### config.mk
export PLATFORM = asap7
export DESIGN_NAME = turn_scheduler
export DESIGN_NICKNAME = d
export VERILOG_FILES = /design/src/rtl/blackjack_pkg.sv /design/src/rtl/rise_detect.sv /design/src/rtl/turn_scheduler.sv
export SDC_FILE = /design/constraint.sdc
export NUM_CORES = 1
export LEC_CHECK = 0
export BUFFER_PORTS_ARGS = -buffer_cell BUFx3_ASAP7_75t_R
export CELL_PAD_IN_SITES_DETAIL_PLACEMENT = 0
export CELL_PAD_IN_SITES_GLOBAL_PLACEMENT = 2
export CORE_MARGIN = 2.5
export CORE_UTILIZATION = 40
export CORNER = TC
export CTS_CLUSTER_DIAMETER = 15
export DETAILED_ROUTE_END_ITERATION = 12
export GPL_TIMING_DRIVEN = 0
export PLACE_DENSITY = 0.85
export SLEW_MARGIN = 20
export SYNTH_ARGS = -nofsm -noshare
export SYNTH_HDL_FRONTEND = slang
export SYNTH_SLANG_ARGS = --single-unit
### constraint.sdc
# times in ps, capacitances in fF
create_clock -name clk -period 500 [get_ports clk]
set_input_delay 100 -clock clk [delete_from_list [all_inputs] [get_ports clk]]
set_output_delay 100 -clock clk [all_outputs]
set_load 0.5 [all_outputs]
### src/rtl/blackjack_pkg.sv
// blackjack_pkg: shared state/winner encodings, widths and hand arithmetic helpers (soft_total only with SOFT_ACE_EN)
package blackjack_pkg;

    localparam int CARD_W  = 4;
    localparam int TOTAL_W = 5;

    typedef enum logic [2:0] {
        IDLE,
        P1_TURN,
        P1_WAIT,
        P2_TURN,
        P2_WAIT,
        SETTLE
    } state_t;

    typedef enum logic [1:0] {
        WIN_NONE = 2'd0,
        WIN_P1   = 2'd1,
        WIN_P2   = 2'd2
    } winner_t;

    function automatic logic [TOTAL_W-1:0] add_card(input logic [TOTAL_W-1:0] hard,
                                                     input logic [CARD_W-1:0]  card);
        logic [TOTAL_W:0] s;
        s = {1'b0, hard} + {2'b00, card};
        return s[TOTAL_W] ? '1 : s[TOTAL_W-1:0];
    endfunction

    function automatic logic [7:0] sat_add8(input logic [7:0] a, input logic [7:0] b);
        logic [8:0] s;
        s = {1'b0, a} + {1'b0, b};
        return s[8] ? 8'hFF : s[7:0];
    endfunction

`ifdef SOFT_ACE_EN
    function automatic logic [TOTAL_W-1:0] soft_total(input logic [TOTAL_W-1:0] hard,
                                                       input logic               ace,
                                                       input int                 limit);
        logic [TOTAL_W:0] s;
        s = {1'b0, hard} + 6'd10;
        return (ace && s <= 6'(limit)) ? s[TOTAL_W-1:0] : hard;
    endfunction
`endif

endpackage

### src/rtl/rise_detect.sv
// rise_detect: one-cycle strobe on a rising edge of a level input synchronous to clk
module rise_detect (
    input  logic clk,
    input  logic resetn,
    input  logic d_i,
    output logic rise_o
);

    logic prev_q;

    // remember the previously sampled level
    always_ff @(posedge clk or negedge resetn) begin
        if (!resetn) prev_q <= 1'b0;
        else         prev_q <= d_i;
    end

    assign rise_o = d_i & ~prev_q;

endmodule

### src/rtl/turn_scheduler.sv
// turn_scheduler: two-player blackjack round sequencer with a shared dealer handshake; SOFT_ACE_EN enables soft-ace totals
module turn_scheduler
    import blackjack_pkg::*;
#(
    parameter int BANK_INIT  = 100,
    parameter int BUST_LIMIT = 21
) (
    input  logic               clk,
    input  logic               resetn,
    input  logic               p1_hit,
    input  logic               p1_stand,
    input  logic               p2_hit,
    input  logic               p2_stand,
    input  logic               start,
    input  logic [7:0]         p1_bet,
    input  logic [7:0]         p2_bet,
    output logic               deal_req,
    input  logic               card_valid,
    input  logic [CARD_W-1:0]  card_value,
    output logic [TOTAL_W-1:0] p1_total,
    output logic [TOTAL_W-1:0] p2_total,
    output logic [7:0]         p1_bank,
    output logic [7:0]         p2_bank,
    output logic [1:0]         winner,
    output logic               round_done
);

    localparam logic [TOTAL_W-1:0] LIM      = TOTAL_W'(BUST_LIMIT);
    localparam logic [7:0]         BANK_RST = 8'(BANK_INIT);

    logic [4:0] btn, rise;
    logic       p1_hit_rise, p1_stand_rise, p2_hit_rise, p2_stand_rise, start_rise;

    assign btn = {start, p2_stand, p2_hit, p1_stand, p1_hit};
    assign {start_rise, p2_stand_rise, p2_hit_rise, p1_stand_rise, p1_hit_rise} = rise;

    genvar g;
    for (g = 0; g < 5; g++) begin : g_edge
        rise_detect u_rise (
            .clk    (clk),
            .resetn (resetn),
            .d_i    (btn[g]),
            .rise_o (rise[g])
        );
    end

    state_t               state_q, state_d;
    winner_t              winner_q, winner_d, settle_w;
    logic                 deal_q, deal_d, done_q, done_d;
    logic [TOTAL_W-1:0]   p1_hard_q, p1_hard_d, p2_hard_q, p2_hard_d;
    logic [7:0]           bet1_q, bet1_d, bet2_q, bet2_d;
    logic [7:0]           bank1_q, bank1_d, bank2_q, bank2_d;
    logic [TOTAL_W-1:0]   p1_new_hard, p2_new_hard;
    logic [TOTAL_W-1:0]   p1_tot, p2_tot, p1_new_tot, p2_new_tot;
    logic                 p1_bust, p2_bust;

    assign p1_new_hard = add_card(p1_hard_q, card_value);
    assign p2_new_hard = add_card(p2_hard_q, card_value);

`ifdef SOFT_ACE_EN
    logic p1_ace_q, p1_ace_d, p2_ace_q, p2_ace_d, p1_new_ace, p2_new_ace;

    assign p1_new_ace = p1_ace_q | (card_value == CARD_W'(1));
    assign p2_new_ace = p2_ace_q | (card_value == CARD_W'(1));
    assign p1_tot     = soft_total(p1_hard_q, p1_ace_q, BUST_LIMIT);
    assign p2_tot     = soft_total(p2_hard_q, p2_ace_q, BUST_LIMIT);
    assign p1_new_tot = soft_total(p1_new_hard, p1_new_ace, BUST_LIMIT);
    assign p2_new_tot = soft_total(p2_new_hard, p2_new_ace, BUST_LIMIT);

    // ace flags: cleared on round start, set by any accepted ace for the player on turn
    always_ff @(posedge clk or negedge resetn) begin
        if (!resetn) begin
            p1_ace_q <= 1'b0;
            p2_ace_q <= 1'b0;
        end else begin
            p1_ace_q <= p1_ace_d;
            p2_ace_q <= p2_ace_d;
        end
    end

    // ace next-state follows the same round-start and card-accept events as the hard totals
    always_comb begin
        p1_ace_d = p1_ace_q;
        p2_ace_d = p2_ace_q;
        if (state_q == IDLE && start_rise) begin
            p1_ace_d = 1'b0;
            p2_ace_d = 1'b0;
        end
        if (state_q == P1_WAIT && card_valid && deal_q) p1_ace_d = p1_new_ace;
        if (state_q == P2_WAIT && card_valid && deal_q) p2_ace_d = p2_new_ace;
    end
`else
    assign p1_tot     = p1_hard_q;
    assign p2_tot     = p2_hard_q;
    assign p1_new_tot = p1_new_hard;
    assign p2_new_tot = p2_new_hard;
`endif

    assign p1_bust  = p1_tot > LIM;
    assign p2_bust  = p2_tot > LIM;
    assign settle_w = ((p1_bust && p2_bust) || p1_tot == p2_tot) ? WIN_NONE :
                      (p2_bust || (!p1_bust && p1_tot > p2_tot)) ? WIN_P1 : WIN_P2;

    // round state, hands, wagers and balances
    always_ff @(posedge clk or negedge resetn) begin
        if (!resetn) begin
            state_q   <= IDLE;
            winner_q  <= WIN_NONE;
            deal_q    <= 1'b0;
            done_q    <= 1'b0;
            p1_hard_q <= '0;
            p2_hard_q <= '0;
            bet1_q    <= '0;
            bet2_q    <= '0;
            bank1_q   <= BANK_RST;
            bank2_q   <= BANK_RST;
        end else begin
            state_q   <= state_d;
            winner_q  <= winner_d;
            deal_q    <= deal_d;
            done_q    <= done_d;
            p1_hard_q <= p1_hard_d;
            p2_hard_q <= p2_hard_d;
            bet1_q    <= bet1_d;
            bet2_q    <= bet2_d;
            bank1_q   <= bank1_d;
            bank2_q   <= bank2_d;
        end
    end

    // turn sequencing: stand beats a simultaneous hit, one card per request, settlement moves the loser's bet
    always_comb begin
        state_d   = state_q;
        winner_d  = winner_q;
        deal_d    = deal_q;
        done_d    = 1'b0;
        p1_hard_d = p1_hard_q;
        p2_hard_d = p2_hard_q;
        bet1_d    = bet1_q;
        bet2_d    = bet2_q;
        bank1_d   = bank1_q;
        bank2_d   = bank2_q;
        case (state_q)
            IDLE: if (start_rise) begin
                bet1_d    = (p1_bet > bank1_q) ? bank1_q : p1_bet;
                bet2_d    = (p2_bet > bank2_q) ? bank2_q : p2_bet;
                p1_hard_d = '0;
                p2_hard_d = '0;
                winner_d  = WIN_NONE;
                state_d   = P1_TURN;
            end
            P1_TURN: if (p1_stand_rise) begin
                state_d = P2_TURN;
            end else if (p1_hit_rise) begin
                deal_d  = 1'b1;
                state_d = P1_WAIT;
            end
            P1_WAIT: if (card_valid && deal_q) begin
                p1_hard_d = p1_new_hard;
                deal_d    = 1'b0;
                state_d   = (p1_new_tot > LIM) ? P2_TURN : P1_TURN;
            end
            P2_TURN: if (p2_stand_rise) begin
                state_d = SETTLE;
            end else if (p2_hit_rise) begin
                deal_d  = 1'b1;
                state_d = P2_WAIT;
            end
            P2_WAIT: if (card_valid && deal_q) begin
                p2_hard_d = p2_new_hard;
                deal_d    = 1'b0;
                state_d   = (p2_new_tot > LIM) ? SETTLE : P2_TURN;
            end
            SETTLE: begin
                winner_d = settle_w;
                bank1_d  = (settle_w == WIN_P1) ? sat_add8(bank1_q, bet2_q) :
                           (settle_w == WIN_P2) ? bank1_q - bet1_q : bank1_q;
                bank2_d  = (settle_w == WIN_P2) ? sat_add8(bank2_q, bet1_q) :
                           (settle_w == WIN_P1) ? bank2_q - bet2_q : bank2_q;
                done_d   = 1'b1;
                state_d  = IDLE;
            end
            default: state_d = IDLE;
        endcase
    end

    assign deal_req   = deal_q;
    assign p1_total   = p1_tot;
    assign p2_total   = p2_tot;
    assign p1_bank    = bank1_q;
    assign p2_bank    = bank2_q;
    assign winner     = winner_q;
    assign round_done = done_q;

endmodule

# Word level (Yosys, flattened, before mapping)
# Cells that the tools add are included.
# word_totals
regBits,54
input_bits,28
word_cells,112
output_inout_bits,30
# op_classes
n_eq_ne,18
n_reduce_logical,20
magnitude_cmp,7
n_mux,36
n_addsub,6
bitwise_logic,10
# ops
op,count
two-way mux 8 bit,8
two-way mux 5 bit,5
two-way mux 3 bit,8
"> comparator 5 bit, second input constant",4
one-hot mux 5 bit (2 select lines),2
adder 8 x 8 -> 9 bit,2
> comparator 8 bit,2
subtractor 8 bit,2
one-hot mux 3 bit (5 select lines),1
adder 5 x 4 -> 6 bit,2
two-way mux 2 bit,4
"inequality test 2 x 1 -> 1 bit, second input constant",4
"inequality test 2 bit, second input constant",4
nonzero test 2 bit,4
"equality test 3 x 2 -> 1 bit, second input constant",2
"equality test 3 bit, second input constant",2
two-way mux 1 bit,6
"inequality test 3 x 1 -> 1 bit, second input constant",2
AND reduction 2 bit,3
AND reduction 3 bit,2
AND reduction 6 bit,1
bitwise AND 1 bit,5
equality test 5 bit,1
> comparator 5 bit,1
13 further kinds,20

# Depth between registers and ports, before layout
# Gate-level depths: netlist of run 1.
# logic_depth
ltp_word,9
depth_mapped,13

# Cells and area by module
# A second synthesis of run 1 with hierarchy kept.
# hier_totals
cells_unflattened,518
hier_area_um2,68.278
# modules_own_cells
module,n_inst,area_per_inst_um2,cells_per_inst
turn_scheduler,1,65.435,503
rise_detect,5,0.569,3

# Worst setup path before layout of run 1
# OpenSTA, ideal clock, no wires.
# synth_timing
path_kind,register to register
from,register bet2_q[0]
to,register bank2_q[6] (netlist: p2_bank[6])
arrival_ps,416.5
required_time_ps,491.2
setup_time_ps,8.8
path_stages_with_launch,14
path_slack_ps,74.8
synth_period_minus_slack_ps,425.2
cell_sequence,DFFASRHQNx1 > INVx1 > AND2x2 > FAx1 > INVx1 > FAx1 > INVx1 > FAx1 > MAJx2 > MAJx2 > XNOR2x2 > OA211x2 > AO21x1 > AO22x1
# synth_between
elab_chain_cells,3
# synth_rtl
element,line_no,rtl
start: declaration,turn_scheduler.sv:51,"logic [7:0] bet1_q, bet1_d, bet2_q, bet2_d;"
start signal: assignment,turn_scheduler.sv:125,bet2_q <= bet2_d;
subtractor 8 bit,turn_scheduler.sv:179,(settle_w == WIN_P1) ? bank2_q - bet2_q : bank2_q;
two-way mux 8 bit,turn_scheduler.sv:179,
two-way mux 8 bit,turn_scheduler.sv:178,"bank2_d = (settle_w == WIN_P2) ? sat_add8(bank2_q, bet1_q) :"
end signal: assignment,turn_scheduler.sv:127,bank2_q <= bank2_d;
end: declaration,turn_scheduler.sv:52,"logic [7:0] bank1_q, bank1_d, bank2_q, bank2_d;"
# Every way passes these cells. The select of a mux whose other input is x is not followed.
# A chain may end at the register's enable or synchronous reset.

# Worst setup path after layout of run 1
# Same ends and word-level chain as after synthesis.

==> results.yml, run 1 <==
routing:
  postRouteAntennaNets: 0
  viasPerCell: 7.121
  drt_iter0_drc: 80
  wl_mm: 1.648
  route.m3.wl_um: 822
  via_count: 5341
  wl_m4_um: 144
  m2Wirelength_um: 610
  first_pass_iters: 5
  wire_per_inst_um: 2.197
  drc: 0
power:
  power.density_nw_per_um2: 17290
  power_switching_share_pct: 45.44
  leakage_uw: 0.05769
  switchingPower_uw: 646.9
  internal-power_uw: 776.6
  combPwrFrac_pct: 76.3
  seqPwrFrac_pct: 18.9
  clkPwrFrac_pct: 4.9
  total_power_uw: 1424
  vdd_drop_max_mv: 4.427
sta:
  rsz0062_at_grt: "false"
  worst_pin_slew_ps: 184.7
  min_period_over_period_pct: 91.59
  relSlewSlack_pct: 42.29
  finalSetupTns_ps: 0
  finalHoldViolCount: 0
  setup_violations: 0
  final-max-slew-violation-count: 0
  fmax_mhz: 2184
  min_period_ps: 458.0
  clock_skew_ps: 4.987
  fin_ws_ps: 42.03
finish:
  area_delta_synth_final_pct: 15.29
  final_cell_mix: "INVx1, BUFx3, DFFASRHQNx1, TIEHIx1, NAND2x1"
  num-fill-cells: 936
  layout.nets: 697
  final_cells: 750
  diodes: 0
  post-route-util_pct: 47.82
  drive_gt1_share_pct: 40.83
critical_path:
  worstSetupPathType: "flip-flop to flip-flop"
  cp_max_fo: 5
  required_ps: 560
  crit_arrival_ps: 518
  start_kind: "flip-flop"
  cp-end-kind: "flip-flop"
synthesis:
  synth_cells: 536
  synth.distinct_cells: 45
  yosysTopAreaCell: "DFFASRHQNx1"
  syn_area_per_cell_um2: 0.1332
  synth_warnings: 1
  yosysSeqAreaShare_pct: 28.66
  synth-seq-cells: 54
  synthesis.area_um2: 71.41
  synth_top_cell_area_share_pct: 28.66
  synth_ff_type: "DFFASRHQNx1"
  async_flop_share_pct: 100.0
  synthTopCellsByArea: "DFFASRHQNx1, NAND2x1, XNOR2x2"
placed_design:
  portBuffers: 57
  dp_cells: 742
  place_ws_ps: 47.14
  place_congestion: 0.5666
  place.detailed.hpwl_mm: 1.323
clock_network:
  cts_setup_buffers: 0
  ctsHoldBuffers: 0
  cts.sinks: 54
  clkSlewWorstSetupHoldPaths_ps: 34
  clkLatencyLatePin_ps: 63
  cts_max_path_buffers: 2
  post_cts_resized: 0
  cts-root-buf: "BUFx4"
  h-tree-depth: 2
  cts_inserted_buffers: 5
  cts_tree: "done"
grt:
  grt_usage_pct: 5.895
  grt_pass1_vias: 5007
  grt_max_degree: 55
  grt_pass1_wl_mm: 2.588
  grt_remaining_overflow: 0
floorplanning:
  rows: 48
  initial_core_util_pct: 41.48
  die_x_um: 18.36
  pin_count: 58
  core_um2: 172.2
  die_area_um2: 337.1
  die_y_um: 18.36
flow_run:
  maxCapViolations: 0
min_path:
  hp-class: "input pin to flip-flop"
outcome:
  status: "complete, no violations"
==> through the flow <==
stage,hold slack [ps],cell area (um^2)
2_1_floorplan,64.73,73.73
4_1_cts,28.82,82.33
5_1_grt,25.47,82.33
3_3_place_gp,68.11,81.52
6_report,30.76,82.33
3_5_place_dp,69.34,81.52
==> cells by family after synthesis <==
logic type                 count (synthesis)  synth area share (%)
buffers and inverters                    103                 8.350
other                                      1               0.06125
xor gates and xnor gates                  39                 8.800
DFF                                       54                 28.66
adders and majority gates                 42                 9.351
and+or+nand+nor                          146                 18.80
AOI/OAI and AO/OA                        151                 25.97
==> routing by layer <==
| layer | track usage (%) | up-vias | share of wire (%) |
|---|---|---|---|
| M2 | 12.44 | 3029 | 37 |
| M7 | 0 | - | 0.061 |
| M1 | - | 1974 | - |
| M5 | 2.090 | 2 | 4.1 |
| M6 | 0 | 2 | 0 |
| M4 | 2.253 | 48 | 8.7 |
| M3 | 11.90 | 286 | 50 |
==> critical path, stage by stage, from the launching register on <==
cell         delay [ps]
DFFASRHQNx1          82
INVx1                24
AND2x2               27
FAx1                 21
INVx1                19
FAx1                 42
INVx1                24
FAx1                 37
MAJx2                34
MAJx2                24
XNOR2x2              36
OA211x2              36
AO21x1               22
AO22x1               26
==> final cells by class <==
class                           instances  area [um^2]  share of cell area [%]
Buffer                                 31        2.726                   3.311
Clock buffer                            5       0.5103                  0.6198
Clock inverter                          3       0.3062                  0.3719
Inverter                               72        3.237                   3.931
Multi-Input combinational cell        378        44.94                   54.58
Sequential cell                        54        20.47                   24.86
Tap cell                               96        2.799                   3.400
Tie cell                               54        2.362                   2.869
Timing Repair Buffer                   57        4.986                   6.056
==> power groups by stage <==
stage                     sequential (uW)  combinational, uW  clock, uW
after global routing                  274               1140       75.2
after floorplan                       262                936          0
after detailed placement              274               1090          0
after global placement                273               1080          0
after CTS                             270               1090       71.2
final                                 269               1090       69.1
==> flip-flops by register name, indices dropped and copies added, names as in the netlist <==
name,count
g_edge.u_rise.prev_q,5
p1_total,5
winner,2
deal_req,1
p2_bank,8
p1_bank,8
bet2_q,8
round_done,1
state_q,3
p2_total,5
bet1_q,8
==> cells in the mapped netlist (2+ instances only) <==
| cell type | count |
|---|---|
| NOR2x1 | 12 |
| AOI21x1 | 21 |
| NAND2x1 | 47 |
| XNOR2x2 | 25 |
| DFFASRHQNx1 | 54 |
| FAx1 | 16 |
| XOR2x2 | 12 |
| INVx2 | 6 |
| INVx1 | 66 |
| AOI211x1 | 4 |
| OR4x1 | 5 |
| OAI21x1 | 13 |
| OAI22x1 | 4 |
| MAJx2 | 26 |
| NAND2x2 | 2 |
| OR5x1 | 2 |
| AND2x2 | 29 |
| OR2x2 | 15 |
| OA21x2 | 14 |
| AO31x2 | 3 |
| BUFx2 | 17 |
| AOI22x1 | 6 |
| OR3x1 | 14 |
| AO32x1 | 5 |
| OA211x2 | 22 |
| OA22x2 | 10 |
| AO221x1 | 6 |
| BUFx3 | 9 |
| AO21x1 | 27 |
| XOR2x1 | 2 |
| AND3x1 | 13 |
| BUFx6f | 4 |
| AND4x1 | 2 |
| AO222x2 | 2 |
| AO22x1 | 11 |
==> path summary, 6_finish.rpt <==
check | start | end | slack [ps] | cells after the start
hold reg to reg | winner[1]$_DFFE_PN0P_ | winner[1]$_DFFE_PN0P_ | 67 | 2
hold / removal | p1_hit | g_edge[0].u_rise.prev_q$_DFF_PN0_ | 31 | 1
setup reg to reg | bet2_q[0]$_DFFE_PN0P_ | p2_bank[6]$_DFFE_PN1P_ | 42 | 13
min in group asynchronous | resetn | bet1_q[6]$_DFFE_PN0P_ | 58 | 1
max in group asynchronous | resetn | p2_bank[5]$_DFFE_PN1P_ | 351 | 1
setup / recovery | bet2_q[0]$_DFFE_PN0P_ | p2_bank[6]$_DFFE_PN1P_ | 42 | 13
(Power assumes the default switching activity.)
==> run 2: changes to the inputs <==
==> constraint.sdc (replaced) <==
# times in ps, capacitances in fF
create_clock -name clk -period 470 [get_ports clk]
set_input_delay 94 -clock clk [delete_from_list [all_inputs] [get_ports clk]]
set_output_delay 94 -clock clk [all_outputs]
set_load 0.5 [all_outputs]
==> run 2 against run 1 <==
Clock skew about the same. Fmax about the same. Register-to-register slack got worse by 30 ps. Largest cell class unchanged. Sequential cell count unchanged. Via count decreased by 1.0%. Sequential power increased by 6%. Clock power increased by 6.9%. Core utilization increased by 0.051 points. Power increased by 6.6%. Critical endpoint unchanged. Highest routed layer is now M6. Combinational power increased by 6%. Clock-buffer cell count unchanged.
==> results.yml, run 2 (same netlist as run 1, synthesis figures left out) <==
sta:
  timing.hold.ws_ps: 24.34
  fmax_mhz: 2183
  setup_violations: 0
  rsz0062_at_grt: "false"
  final-max-slew-violation-count: 0
  finalSetupTns_ps: 0
  min_period_over_period_pct: 97.48
  min_period_ps: 458.1
  finalHoldViolCount: 0
  clock_skew_ps: 4.944
  worst_pin_slew_ps: 183.0
  fin_ws_ps: 11.87
  relSlewSlack_pct: 42.80
flow_run:
  maxCapViolations: 0
clock_network:
  h-tree-depth: 2
  cts-root-buf: "BUFx4"
  post_cts_resized: 0
  cts_setup_buffers: 0
  cts_tree: "done"
  clkLatencyLatePin_ps: 64
  cts.sinks: 54
  cts_max_path_buffers: 2
  ctsHoldBuffers: 0
  clkSlewWorstSetupHoldPaths_ps: 34
  cts_inserted_buffers: 5
floorplanning:
  pin_count: 58
  initial_core_util_pct: 41.48
  die_y_um: 18.36
  core_um2: 172.2
  die_x_um: 18.36
  rows: 48
  die_area_um2: 337.1
power:
  leakage_uw: 0.05779
  vdd_drop_max_mv: 4.719
  power.density_nw_per_um2: 18410
min_path:
  hp-class: "input pin to flip-flop"
routing:
  wl_m4_um: 137
  first_pass_iters: 4
  wl_mm: 1.652
  via_count: 5287
  drt_iter0_drc: 85
  postRouteAntennaNets: 0
  drc: 0
  viasPerCell: 7.040
  route.m3.wl_um: 824
  m2Wirelength_um: 616
  wire_per_inst_um: 2.200
critical_path:
  worstSetupPathType: "flip-flop to flip-flop"
  crit_arrival_ps: 518
  cpPeakStageDelay_ps: 82
  cp_max_fo: 5
  cp-end-kind: "flip-flop"
  crit_chain: "INVx1 -> AND2x2 -> FAx1 -> INVx1 -> FAx1 -> INVx1 -> FAx1 -> MAJx2 -> MAJx2 -> XNOR2x2 -> OA211x2 -> AO21x1 -> AO22x1"
  required_ps: 530
  critPathTopFamily: "adder cells"
  crit_path_top_delay_cell: "DFFASRHQNx1"
  path_buf_inv: 3
  start_kind: "flip-flop"
placed_design:
  dp_cells: 742
  place.detailed.hpwl_mm: 1.323
  portBuffers: 57
  place_ws_ps: 17.14
  place_congestion: 0.5666
finish:
  area_delta_synth_final_pct: 15.41
  layout_commonest_cell: "BUFx3"
  drive_gt1_share_pct: 40.92
  post-route-util_pct: 47.87
  final_cell_mix: "BUFx3, INVx1, DFFASRHQNx1, TIEHIx1, NAND2x1"
  layout.nets: 698
  diodes: 0
  final_cells: 751
grt:
  grt_remaining_overflow: 0
  grt_max_degree: 55
  grt_pass1_wl_mm: 2.588
  grt_pass1_vias: 5007
  grt_usage_pct: 5.895
outcome:
  status: "complete, no violations"
-- run 2: worst register-to-register path, delay by kind of cell, from the launching register on --
kind | cells | stage delay (ps)
adders and majority gates | 5 | 159
AOI/OAI and AO/OA | 3 | 84
DFF | 1 | 82
buffers and inverters | 3 | 68
xor gates and xnor gates | 1 | 36
and+or+nand+nor | 1 | 28
-- run 2: metal layers --
layer | global-route usage [%] | vias up | part of all wire, %
M1 | - | 1975 | -
M2 | 12.44 | 3015 | 37
M3 | 11.90 | 247 | 50
M4 | 2.253 | 48 | 8.3
M5 | 2.090 | 2 | 4.3
M6 | 0 | 0 | 0.12
M7 | 0 | - | 0
-- run 2: final cells by class --
type	instances	area [um^2]
Clock inverter	3	0.3062
Tap cell	96	2.799
Multi-Input combinational cell	378	44.94
Clock buffer	5	0.5103
Inverter	72	3.237
Buffer	31	2.726
Sequential cell	54	20.47
Timing Repair Buffer	58	5.074
Fill cell	937	89.74
Tie cell	54	2.362
-- run 2: worst paths after layout --
path | slack (ps) | end | from | depth (start not counted)
setup / recovery | 12 | p2_bank[6]$_DFFE_PN1P_ | bet2_q[0]$_DFFE_PN0P_ | 13
hold / removal | 24 | g_edge[0].u_rise.prev_q$_DFF_PN0_ | p1_hit | 1
setup reg to reg | 12 | p2_bank[6]$_DFFE_PN1P_ | bet2_q[0]$_DFFE_PN0P_ | 13
hold reg to reg | 67 | winner[1]$_DFFE_PN0P_ | winner[1]$_DFFE_PN0P_ | 2
max in group asynchronous | 328 | p2_bank[5]$_DFFE_PN1P_ | resetn | 1
min in group asynchronous | 51 | bet1_q[6]$_DFFE_PN0P_ | resetn | 1
-- run 2: through the flow --
stage	cell area [um^2]	power, uW
global placement	81.52	1439
finish	82.42	1518
global route	82.42	1588
CTS	82.33	1522
detailed placement	81.52	1446
floorplan	73.73	1275
-- run 2: where the power goes --
part / internal, uW / switching [uW]
clock network: 23.5 / 50.4
logic: 592 / 567
registers: 212 / 72.5
==> run 3: changes to the inputs <==
--- a/config.mk
+++ b/config.mk
@@ -19,3 +19,4 @@
 export SYNTH_ARGS = -nofsm -noshare
 export SYNTH_HDL_FRONTEND = slang
 export SYNTH_SLANG_ARGS = --single-unit
+export TNS_END_PERCENT = 50
==> constraint.sdc (replaced) <==
# times in ps, capacitances in fF
create_clock -name clk -period 460 [get_ports clk]
set_input_delay 92 -clock clk [delete_from_list [all_inputs] [get_ports clk]]
set_output_delay 92 -clock clk [all_outputs]
set_load 0.5 [all_outputs]
==> run 3 against run 2 <==
Combinational power about the same. Final area up 0.32%. Via count about the same. Die area unchanged. Setup slack better by 1.7 ps. Largest power group unchanged.
==> results.yml, run 3 (same netlist as run 1, synthesis figures left out) <==
outcome:
  status: "complete, no violations"
critical_path:
  critPathTopFamily: "adder cells"
  cp-end-kind: "flip-flop"
  worstSetupPathType: "flip-flop to flip-flop"
  r2r_end: "p2_bank[6]$_DFFE_PN1P_"
  path_buf_inv: 3
  r2r_cells: 13
  reg2reg_from: "bet2_q[0]$_DFFE_PN0P_"
  startpoint: "bet2_q[0]$_DFFE_PN0P_"
  critical_path_cell_count: 13
  cp-endpoint: "p2_bank[6]$_DFFE_PN1P_"
  cp_max_fo: 4
  crit_path_top_delay_cell: "DFFASRHQNx1"
  r2r_slack_ps: 14
  crit_arrival_ps: 506
  cpPeakStageDelay_ps: 74
  start_kind: "flip-flop"
  crit_chain: "INVx1 -> AND2x2 -> FAx1 -> INVx1 -> FAx1 -> INVx1 -> FAx1 -> MAJx2 -> MAJx2 -> XNOR2x2 -> OA211x2 -> AO21x1 -> AO22x1"
  required_ps: 520
finish:
  diodes: 0
  area_delta_synth_final_pct: 15.78
  layout_commonest_cell: "BUFx3"
  drive_gt1_share_pct: 41.19
  post-route-util_pct: 48.03
  layout.nets: 701
  final_cell_mix: "BUFx3, INVx1, DFFASRHQNx1, TIEHIx1, NAND2x1"
floorplanning:
  rows: 48
  die_y_um: 18.36
  die_area_um2: 337.1
  initial_core_util_pct: 41.48
  pin_count: 58
  core_um2: 172.2
  die_x_um: 18.36
routing:
  via_count: 5286
  first_pass_iters: 6
  viasPerCell: 7.011
  wl_mm: 1.650
  drc: 0
  drt_iter0_drc: 101
  wire_per_inst_um: 2.188
  postRouteAntennaNets: 0
placed_design:
  portBuffers: 57
  place.detailed.hpwl_mm: 1.323
  place_ws_ps: 7.135
  place_congestion: 0.5666
clock_network:
  cts_inserted_buffers: 5
  clkLatencyLatePin_ps: 64
  post_cts_resized: 0
  cts_tree: "done"
  cts-root-buf: "BUFx4"
  clkSlewWorstSetupHoldPaths_ps: 34
  h-tree-depth: 2
  cts_max_path_buffers: 2
  cts.sinks: 54
power:
  power.density_nw_per_um2: 18790
  total_power_uw: 1554
  leakage_uw: 0.05814
  vdd_drop_max_mv: 4.825
sta:
  clock_skew_ps: 4.938
  fin_ws_ps: 13.57
  final-max-slew-violation-count: 0
  finalHoldViolCount: 0
  min_period_over_period_pct: 97.05
  timing.hold.ws_ps: 22.64
  worst_pin_slew_ps: 182.0
  relSlewSlack_pct: 43.11
  min_period_ps: 446.4
  finalSetupTns_ps: 0
  rsz0062_at_grt: "true"
  fmax_mhz: 2240
  setup_violations: 0
grt:
  grt_pass1_wl_mm: 2.588
  grt_remaining_overflow: 0
  grt_usage_pct: 5.895
  grt_pass1_vias: 5007
  grt_max_degree: 55
flow_run:
  maxCapViolations: 0
min_path:
  hp-class: "input pin to flip-flop"
## run 3: worst min path at each step
stage | start | endpoint | slack, ps | cells past startpoint
finish | p1_hit | g_edge[0].u_rise.prev_q$_DFF_PN0_ | 23 | 1
floorplan | bet2_q[0]$_DFFE_PN0P_ | bet2_q[0]$_DFFE_PN0P_ | 65 | 1
global placement | winner[1]$_DFFE_PN0P_ | winner[1]$_DFFE_PN0P_ | 68 | 2
CTS | p1_hit | g_edge[0].u_rise.prev_q$_DFF_PN0_ | 21 | 1
global route | p1_hit | g_edge[0].u_rise.prev_q$_DFF_PN0_ | 17 | 1
detailed placement | winner[1]$_DFFE_PN0P_ | winner[1]$_DFFE_PN0P_ | 69 | 2
## run 3: where the power goes
part | leakage, uW | internal (uW) | total, uW | switching [uW]
sequential | 0.00941 | 216 | 289 | 72.2
clock | 0.000981 | 24.0 | 75.2 | 51.2
combinational | 0.0477 | 609 | 1190 | 580
total | 0.0581 | 850 | 1550 | 704
## run 3: repair_timing
item                       in CTS  in global routing
setup buffers                   0                  4
hold buffers                    0                  0
setup endpoints to repair       0                  7
## run 3: area by class of cell
class / count / area, um^2
fill: 939 / 89.48
multi-input combinational: 378 / 44.94
sequential: 54 / 20.47
timing repair buffer: 61 / 5.336
inverter: 72 / 3.237
tap: 96 / 2.799
buffer: 31 / 2.726
tie: 54 / 2.362
clock buffer: 5 / 0.5103
clock inverter: 3 / 0.3062
## run 3: per-stage QoR
stage	instances	cell area (um^2)
after floorplan	589	73.73
after global placement	742	81.52
after detailed placement	742	81.52
after CTS	750	82.33
after global routing	754	82.68
final	754	82.68
## run 3: metal layers
layer / track usage [%] / vias to the layer above / wire (um) / share of wire, %
M1: - / 1981 / - / -
M6: 0 / 0 / 0 / 0
M7: 0 / - / 0 / 0
M2: 12.44 / 2994 / 607 / 37
M4: 2.253 / 47 / 147 / 8.9
M5: 2.090 / 0 / 71 / 4.3
M3: 11.90 / 264 / 824 / 50
